[src/rtl/core_irq_pwr_ctrl.sv]
// -----------------------------------------------------------------------------
// core_irq_pwr_ctrl
//
// Platform-side companion to core_top. Collects NUM_SRC level interrupt
// sources into pending / in-service state and serves them through a
// claim/complete handshake. Gates the core clock while the core sits in WFI
// with nothing pending, and issues a timed core reset request after an
// unexpected-error indication. Runs on the always-on clock.
//
// Ports:
//   clk               always-on clock
//   rst_n             asynchronous active-low reset
//   irq_src           level interrupt sources (synchronous to clk)
//   irq_en            per-source enable (gates new pends only)
//   extenal_interrupt to the core; high while any source is pending
//   claim_req         one-cycle claim strobe
//   claim_vld         one-cycle pulse qualifying claim_id
//   claim_id          claimed ID (source i -> i+1), 0 when nothing pending
//   complete_req      one-cycle complete strobe
//   complete_id       ID being completed
//   core_wfi          core waiting for interrupt
//   core_unexcp_err   core unexpected-error indication (edge-detected)
//   err_clr           clears err_sticky
//   core_clk_en       enable for the core clock gate
//   core_rst_req      active-high core reset request
//   err_sticky        latched error flag
// -----------------------------------------------------------------------------
module core_irq_pwr_ctrl #(
   parameter  int NUM_SRC        = 8,
   parameter  int ERR_RST_CYCLES = 16,
   localparam int IDW            = $clog2(NUM_SRC + 1)
) (
   input  logic               clk,
   input  logic               rst_n,
   input  logic [NUM_SRC-1:0] irq_src,
   input  logic [NUM_SRC-1:0] irq_en,
   output logic               extenal_interrupt,
   input  logic               claim_req,
   output logic               claim_vld,
   output logic [IDW-1:0]     claim_id,
   input  logic               complete_req,
   input  logic [IDW-1:0]     complete_id,
   input  logic               core_wfi,
   input  logic               core_unexcp_err,
   input  logic               err_clr,
   output logic               core_clk_en,
   output logic               core_rst_req,
   output logic               err_sticky
);

   typedef enum logic [1:0] {ST_RUN, ST_SLEEP, ST_WAKE, ST_ERR} state_t;

   localparam int            CW        = $clog2(ERR_RST_CYCLES);
   localparam logic [CW-1:0] ERR_LOAD  = CW'(ERR_RST_CYCLES - 1);
   localparam logic [CW-1:0] WAKE_LOAD = CW'(1);

   logic [NUM_SRC-1:0] pending;
   logic [NUM_SRC-1:0] in_service;
   logic               err_q;
   state_t             state;
   logic [CW-1:0]      cnt;

   logic [NUM_SRC-1:0] set_vec;
   logic [NUM_SRC-1:0] lo_oh;
   logic [IDW-1:0]     lo_id;
   logic [NUM_SRC-1:0] claim_mask;
   logic [NUM_SRC-1:0] cmp_mask;
   logic [NUM_SRC-1:0] pend_nxt;
   logic [NUM_SRC-1:0] insvc_nxt;
   logic               err_edge;

   // Gateway, priority select, claim/complete masks and next-state vectors.
   always_comb begin
      // NOTE: every signal gets a default before any conditional assignment so
      // no path leaves a value unassigned and no latch is inferred.
      set_vec  = irq_src & irq_en & ~pending & ~in_service;
      lo_oh    = '0;
      lo_id    = '0;
      cmp_mask = '0;
      // Scan from the top down so the last hit, the lowest index, wins.
      for (int i = NUM_SRC - 1; i >= 0; i--) begin
         if (pending[i]) begin
            lo_oh    = '0;
            lo_oh[i] = 1'b1;
            lo_id    = IDW'(i + 1);
         end
      end
      // Only an exact match on an in-service source completes; ID 0 and
      // out-of-range IDs never match any bit.
      for (int i = 0; i < NUM_SRC; i++) begin
         cmp_mask[i] = complete_req && (complete_id == IDW'(i + 1)) && in_service[i];
      end
      claim_mask = claim_req ? lo_oh : '0;
      err_edge   = core_unexcp_err & ~err_q;
      pend_nxt   = (pending & ~claim_mask) | set_vec;
      // An error abandons every handler in flight, including one claimed now.
      insvc_nxt  = err_edge ? '0 : ((in_service & ~cmp_mask) | claim_mask);
   end

   // Interrupt state, claim response and error flag.
   always_ff @(posedge clk or negedge rst_n) begin
      if (!rst_n) begin
         pending           <= '0;
         in_service        <= '0;
         extenal_interrupt <= 1'b0;
         claim_vld         <= 1'b0;
         claim_id          <= '0;
         err_q             <= 1'b0;
         err_sticky        <= 1'b0;
      end else begin
         // NOTE: sequential state uses non-blocking assignments so every
         // register samples pre-edge values regardless of statement order.
         pending           <= pend_nxt;
         in_service        <= insvc_nxt;
         extenal_interrupt <= |pend_nxt;
         claim_vld         <= claim_req;
         claim_id          <= claim_req ? lo_id : '0;
         err_q             <= core_unexcp_err;
         if (err_edge) begin
            err_sticky <= 1'b1;
         end else if (err_clr) begin
            err_sticky <= 1'b0;
         end
      end
   end

   // Power / error FSM with registered clock-enable and reset-request outputs.
   always_ff @(posedge clk or negedge rst_n) begin
      if (!rst_n) begin
         state        <= ST_RUN;
         cnt          <= '0;
         core_clk_en  <= 1'b1;
         core_rst_req <= 1'b0;
      end else if (err_edge) begin
         // Error edge overrides every other transition and restarts the timer.
         state        <= ST_ERR;
         cnt          <= ERR_LOAD;
         core_clk_en  <= 1'b1;
         core_rst_req <= 1'b1;
      end else begin
         unique case (state)
            ST_RUN: begin
               if (core_wfi && ~|pending) begin
                  state       <= ST_SLEEP;
                  core_clk_en <= 1'b0;
               end
            end
            ST_SLEEP: begin
               // Look at the next pending vector so the clock returns on the
               // same edge that latches the interrupt.
               if (|pend_nxt) begin
                  state       <= ST_WAKE;
                  cnt         <= WAKE_LOAD;
                  core_clk_en <= 1'b1;
               end
            end
            ST_WAKE: begin
               if (cnt == '0) begin
                  state <= ST_RUN;
               end else begin
                  cnt <= cnt - 1'b1;
               end
            end
            ST_ERR: begin
               if (cnt == '0) begin
                  state        <= ST_RUN;
                  core_rst_req <= 1'b0;
               end else begin
                  cnt <= cnt - 1'b1;
               end
            end
            default: begin
               state        <= ST_RUN;
               core_clk_en  <= 1'b1;
               core_rst_req <= 1'b0;
            end
         endcase
      end
   end

endmodule

[config.mk]
export PLATFORM = asap7
export DESIGN_NAME = core_irq_pwr_ctrl
export DESIGN_NICKNAME = d
export VERILOG_FILES = /design/src/rtl/core_irq_pwr_ctrl.sv
export SDC_FILE = /design/constraint.sdc
export NUM_CORES = 1
export LEC_CHECK = 0
export ABC_AREA = 1
export BUFFER_PORTS_ARGS = -buffer_cell BUFx2_ASAP7_75t_R
export CAP_MARGIN = 20
export CORE_MARGIN = 2
export CORE_UTILIZATION = 44
export CORNER = TC
export CTS_BUF_LIST = BUFx2_ASAP7_75t_R BUFx4_ASAP7_75t_R BUFx8_ASAP7_75t_R
export DETAILED_ROUTE_END_ITERATION = 6
export PLACE_DENSITY = 0.76
export SKIP_LAST_GASP = 1
export SLEW_MARGIN = 20
export SYNTH_ARGS = -nofsm -noshare
export SYNTH_HDL_FRONTEND = slang
export SYNTH_SLANG_ARGS = --single-unit
[constraint.sdc]
# times in ps, capacitances in fF
create_clock -name clk -period 380 [get_ports clk]
set_input_delay 38 -clock clk [delete_from_list [all_inputs] [get_ports clk]]
set_output_delay 38 -clock clk [all_outputs]
set_load 1 [all_outputs]
==> flow_summary.json, run 1 <==
{
  "grt_overflow_total": 0,
  "synthMostInstantiatedCell": "INVx1",
  "layout-drive-gt1-share_pct": 26.57,
  "crit_path_max_incr_delay_ps": 93,
  "hold_path_startpoint": "core_unexcp_err",
  "root_buffer": "BUFx2",
  "synth_seq_area_share_pct": 43.27,
  "wl_m3_um": 264,
  "critPathArrivalTime_ps": 344,
  "cts_buffers": 5,
  "fin_crit_sh_pct": 82.15,
  "reg2reg_to": "cnt[0]",
  "core_area_um2": 59.60,
  "worst_setup_path_end_kind": "register",
  "p_seq_share_pct": 41.5,
  "tns_ps": 0,
  "avgSynthCellArea_um2": 0.1323,
  "yosys_register_bits": 32,
  "cts_max_level": 2,
  "p_sw_share_pct": 41.37,
  "dieArea_um2": 143.6,
  "routedLengthm2_um": 211,
  "area_growth_pct": 21.69,
  "outcome": "finished clean",
  "grt_pass1_wl_um": 921,
  "reg2reg_from": "pending[0]",
  "worstSkewPairLatency_ps": 51,
  "fp.dieW_um": 11.98,
  "worstSetupPathType": "register to register",
  "grt_max_degree": 33,
  "first_iter_violations": 79,
  "rsz0062_at_grt": "false",
  "gp_congestion": 0.5364,
  "async_reset_ff_share_pct": 100.0,
  "finClkSkew_ps": 4.722,
  "avgViaCountPerCell": 5.743,
  "pin_count": 36,
  "ff2ff_setup_slack_ps": 68,
  "hold_path_depth": 2,
  "crit_required_ps": 412,
  "chipHeight_um": 11.98,
  "ir_drop_mv": 2.599,
  "insertedDiodeCount": 0,
  "timing.critical_path.buf_inv": 1,
  "finalNetCount": 312,
  "max_cap_viol_count": 0,
  "power.leakage_nw": 22.42,
  "setup_violations": 0,
  "syn_area_um2": 28.04,
  "synthFlopType": "DFFASRHQNx1",
  "clkTransAtPathRegs_ps": 31,
  "grt_pass1_vias": 1920,
  "p_int_mw": 0.2331,
  "period_minus_slack_ps": 312.2,
  "powerDensity_nw_per_um2": 11660,
  "switching_power_mw": 0.1645,
  "clkPwrFrac_pct": 15.1,
  "slowest_stage": "DFFASRHQNx1",
  "route.m4.wl_um": 51,
  "hpwl_um": 455.9,
  "finalHoldViolations": 0,
  "p_comb_share_pct": 43.4,
  "worstSetupStartpointType": "register",
  "portBuffers": 35,
  "yosysTopAreaCellShare_pct": 43.27,
  "num_vias": 1964,
  "r2r_cells": 10,
  "drv_slew": 0,
  "yosys_warnings": 1,
  "rows": 28,
  "maxSlewHeadroom_pct": 54.80,
  "initial_core_util_pct": 47.04,
  "synth_cells": 212,
  "ant_nets": 0,
  "clock.fmax_mhz": 3203,
  "grt_use_total_pct": 4.869,
  "hold_path.class": "input port to register",
  "critPathMostFrequentCell": "NAND2x2",
  "crit_path_cell_trace": "AND2x4, NAND2x2, OAI21x1, NAND2x2, INVx2, NAND2x2, NOR2x2, NAND2x2, NAND2x2, OAI21x1",
  "first_pass_iters": 3,
  "finalWirelength_um": 555,
  "crit_family": "simple AND/OR/NAND/NOR gates",
  "totalPowerFinal_mw": 0.3977,
  "synth_cell_types": 26,
  "cp_max_fo": 7,
  "clkSinkCount": 32,
  "drc": 0,
  "ctsResizeCount": 0,
  "cts_tree": "done",
  "cts_buffer_depth": 2,
  "worst_pin_slew_ps": 144.6,
  "avgRoutedWirePerCell_um": 1.623,
  "synth_common_cells": "42 x INVx1, 32 x DFFASRHQNx1, 20 x NAND2x1, 17 x NOR2x1",
  "synth_top_cell_by_area": "DFFASRHQNx1",
  "holdPathEnd": "err_q",
  "synthTopCellsByArea": "DFFASRHQNx1 43%, AOI21x1 6.7%, OAI21x1 6.7%, INVx1 6.6%, NAND2x1 6.2%"
}
stage by stage:
step / worst slack, ps / std cells / cell area [µm²] / util [%] / hold slack, ps
after floorplan: 98.74 / 243 / 29.39 / - / 11.33
final: 67.82 / 342 / 34.12 / 57.24 / 4.050
after global routing: 56.09 / 342 / 34.12 / 57.24 / 1.029
after CTS: 70.16 / 342 / 34.12 / 57.24 / 1.887
after detailed placement: 72.16 / 331 / 33.21 / 55.72 / 46.15
after global placement: 75.56 / 331 / 33.21 / 55.72 / 45.71
layer usage:
layer | GRT usage, % | part of all wire, %
M2 | 10.37 | 38
M3 | 9.685 | 48
M7 | 0 | 0
M6 | 0 | 0
M4 | 1.565 | 9.2
M5 | 2.076 | 5.0
power by group through the flow:
| stage | registers [mW] | logic [mW] | clock network, mW |
|---|---|---|---|
| finish | 0.165 | 0.173 | 0.0599 |
| floorplan | 0.157 | 0.160 | 0 |
| global placement | 0.168 | 0.170 | 0 |
| CTS | 0.166 | 0.174 | 0.0602 |
| global route | 0.168 | 0.183 | 0.0637 |
| detailed placement | 0.168 | 0.172 | 0 |
cells in the final DEF, fill, tap and decap left out, drive strengths merged:
cell,Yosys,final
OR5,1,1
NOR3,1,1
TIEHI,1,32
OA21,5,5
XNOR2,1,1
NOR2,20,20
AND2,10,10
DFFASRHQN,32,32
AND3,14,14
AOI21,16,16
NAND3,3,3
BUF,3,46
OR3,3,3
AND4,1,1
AO32,1,1
OAI21,16,16
NAND2,25,25
INV,46,46
AO21,13,13
sequential cells by signal, summed over array words and instances (netlist names):
signal / cells
err_sticky: 1
claim_vld: 1
state: 2
pending: 8
claim_id: 4
in_service: 8
cnt: 4
core_clk_en: 1
err_q: 1
core_rst_req: 1
extenal_interrupt: 1
area by class of cell:
cell class                      count  area (µm²)
Clock buffer                        8      0.6853
Fill cell                         377       25.49
Inverter                           46       2.129
Tie cell                           32       1.400
Timing Repair Buffer               38       2.770
Tap cell                           56       1.633
Sequential cell                    32       12.13
Multi-Input combinational cell    130       13.37
how the worst max path moves through the flow:
| stage | start | end | slack (ps) | cells after the start |
|---|---|---|---|---|
| after floorplan | pending[1] | cnt[0] | 99 | 11 |
| after global placement | pending[3] | cnt[2] | 76 | 12 |
| after detailed placement | pending[0] | cnt[0] | 72 | 10 |
| after CTS | pending[0] | core_clk_en | 70 | 10 |
| after global routing | pending[0] | cnt[0] | 56 | 10 |
| final | pending[0] | cnt[0] | 68 | 10 |
logic make-up after synthesis:
group / share of synthesized area (%)
compound gates: 19.71
xor+xnor: 0.5720
buf+inv: 8.892
flops: 43.27
other cells: 0.1560
simple gates: 27.41
timing repair:
item | CTS | global route
hold buffers | 3 | 0
hold endpoints to repair | 3 | 0
setup buffers | 0 | 0
No activity file was read; power rests on OpenSTA's default activity.
==> run 2: changes to the inputs <==
- clock period: 380 -> 300 ps (I/O delays scaled with it)
==> run 2 against run 1 <==
Routed wire length is 1.1% lower. Utilization rose by 1.8 points. Count of clock-buffer cells in the layout decreased by 2. Clock skew increased by 0.66 ps. Combinational power increased by 43%. Non-clock buffer count grew 14. Cell count grew 4.1%. Clock power is 9.3% higher. Global-route usage fell by 0.081 points. Sequential cell count is the same. Hold slack worse by 1.3 ps. Critical path type unchanged. Critical endpoint is now core_clk_en. Highest routed layer unchanged.
==> flow_summary.json, run 2 (synthesis results as in run 1) <==
{
  "core_area_um2": 59.60,
  "cts_buffer_depth": 2,
  "setup_violations": 0,
  "p_int_mw": 0.2999,
  "area_growth_pct": 25.43,
  "pin_count": 36,
  "crit_path_max_incr_delay_ps": 78,
  "initial_core_util_pct": 47.04,
  "totalPowerFinal_mw": 0.5135,
  "cp_max_fo": 7,
  "cts_tree": "done",
  "num_vias": 2007,
  "powerDensity_nw_per_um2": 14600,
  "reg_top3": "in_service (8), pending (8)",
  "first_iter_violations": 54,
  "grt_use_total_pct": 4.788,
  "clock.fmax_mhz": 3463,
  "hold_path_startpoint": "irq_src[1]",
  "p_sw_share_pct": 41.58,
  "whs_ps": 2.756,
  "worstSetupPathType": "register to register",
  "crit_path_cell_trace": "AND2x4, NAND2x2, OAI21x1, NAND2x2, INVx2, NAND2x2, NOR2x2, AOI21x1, NAND2x1, NAND2x1",
  "fin_crit_sh_pct": 96.26,
  "finalNetCount": 326,
  "ir_drop_mv": 3.383,
  "gp_congestion": 0.5554,
  "placed_area_um2": 33.83,
  "avgRoutedWirePerCell_um": 1.542,
  "max_cap_viol_count": 0,
  "worst_setup_path_end_kind": "register",
  "rows": 28,
  "fin_area_um2": 35.17,
  "drv_slew": 0,
  "worstSkewPairLatency_ps": 51,
  "ff2ff_setup_slack_ps": 11,
  "crit_required_ps": 332,
  "cts_buffers": 5,
  "clkSinkCount": 32,
  "root_buffer": "BUFx2",
  "ctsResizeCount": 0,
  "fillCellCount": 343,
  "maxSlewHeadroom_pct": 52.70,
  "insertedDiodeCount": 0,
  "dp_cells": 338,
  "switching_power_mw": 0.2135,
  "worst_pin_slew_ps": 151.4,
  "p_seq_share_pct": 39.1,
  "slowest_stage": "DFFASRHQNx1",
  "chipHeight_um": 11.98,
  "worstSetupStartpointType": "register",
  "finClkSkew_ps": 5.378,
  "clkPwrFrac_pct": 12.8,
  "reg2reg_to": "core_clk_en",
  "ant_nets": 0,
  "portBuffers": 35,
  "hpwl_um": 465.4,
  "drc": 0,
  "critPathMostFrequentCell": "NAND2x2",
  "finalWirelength_um": 549,
  "r2r_cells": 10,
  "critPathArrivalTime_ps": 321,
  "cts_max_level": 2,
  "reg2reg_from": "pending[0]",
  "avgViaCountPerCell": 5.638,
  "layout.cells.non_filler": 356,
  "dieArea_um2": 143.6,
  "holdPathEnd": "pending[1]",
  "grt_pass1_wl_um": 905,
  "grt_overflow_total": 0,
  "first_pass_iters": 4,
  "grt_pass1_vias": 1894,
  "clkTransAtPathRegs_ps": 30,
  "final_cell_mix": "48 x BUFx2, 42 x INVx1, 32 x DFFASRHQNx1, 32 x TIEHIx1, 20 x NAND2x1",
  "hold_path_depth": 3,
  "layout-drive-gt1-share_pct": 30.00,
  "outcome": "finished clean",
  "fp.dieW_um": 11.98,
  "finalHoldViolations": 0,
  "period_minus_slack_ps": 288.8,
  "layout_commonest_cell": "BUFx2",
  "hold_path.class": "input port to register",
  "p_comb_share_pct": 48.1,
  "grt_max_degree": 33,
  "power.leakage_nw": 23.79
}
==> run 2: cell count changes in the layout (fill, tap and decap cells not counted) <==
cell	before	now
INVx2	2	3
BUFx3	0	10
BUFx2	45	48
INVx3	0	1
BUFx8	1	0
==> run 2: layout make-up <==
class / count / area (µm²) / area share, %
multi-input cells: 130 / 13.37 / 38.02
clock inverters: 2 / 0.1312 / 0.3731
clock buffers: 6 / 0.4374 / 1.244
tie cells: 32 / 1.400 / 3.980
repair buffers: 52 / 3.937 / 11.19
inverters: 46 / 2.129 / 6.053
well taps: 56 / 1.633 / 4.643
flip-flops and latches: 32 / 12.13 / 34.49
==> run 2: stage by stage <==
stage | worst slack [ps] | setup TNS, ps | utilization [%]
6_report | 11.22 | 0 | 59.00
5_1_grt | -0.4112 | -0.4112 | 59.00
4_1_cts | 8.779 | 0 | 58.44
3_5_place_dp | 12.24 | 0 | 56.75
3_3_place_gp | 18.43 | 0 | 56.75
2_1_floorplan | 18.74 | 0 | -
==> run 2: timing repair <==
item	4_1_cts	5_1_grt
setup buffers	0	3
endpoints found under the setup margin	0	1
hold buffers	6	1
endpoints found under the hold margin	3	3
==> run 2: layer usage <==
layer / vias to the layer above / wire (µm) / global-route usage (%)
M1: 806 / - / -
M2: 1061 / 206 / 10.19
M3: 114 / 259 / 9.437
M4: 26 / 55 / 1.781
M5: 0 / 28 / 1.910
M6: 0 / 0 / 0
M7: - / 0 / 0
==> run 2: critical path, delay by kind of cell, from the launching register on <==
family | cells | cell delay, ps
and+or+nand+nor | 7 | 135
AOI/OAI and AO/OA | 2 | 43
DFF | 1 | 78
buffers and inverters | 1 | 11
==> run 2: worst max-delay path by stage <==
stage,from,depth (start not counted),to
finish,pending[0],10,core_clk_en
detailed placement,pending[0],10,cnt[0]
CTS,pending[0],10,core_clk_en
global route,pending[0],10,core_clk_en
floorplan,pending[1],11,cnt[0]
global placement,pending[0],10,cnt[0]
==> run 2: power groups by stage <==
stage                     Clock, mW  Combinational (mW)  Sequential (mW)
final                        0.0655               0.247            0.201
after global routing         0.0700               0.260            0.204
after CTS                    0.0667               0.243            0.201
after detailed placement          0               0.241            0.205
after global placement            0               0.238            0.204
after floorplan                   0               0.202            0.198
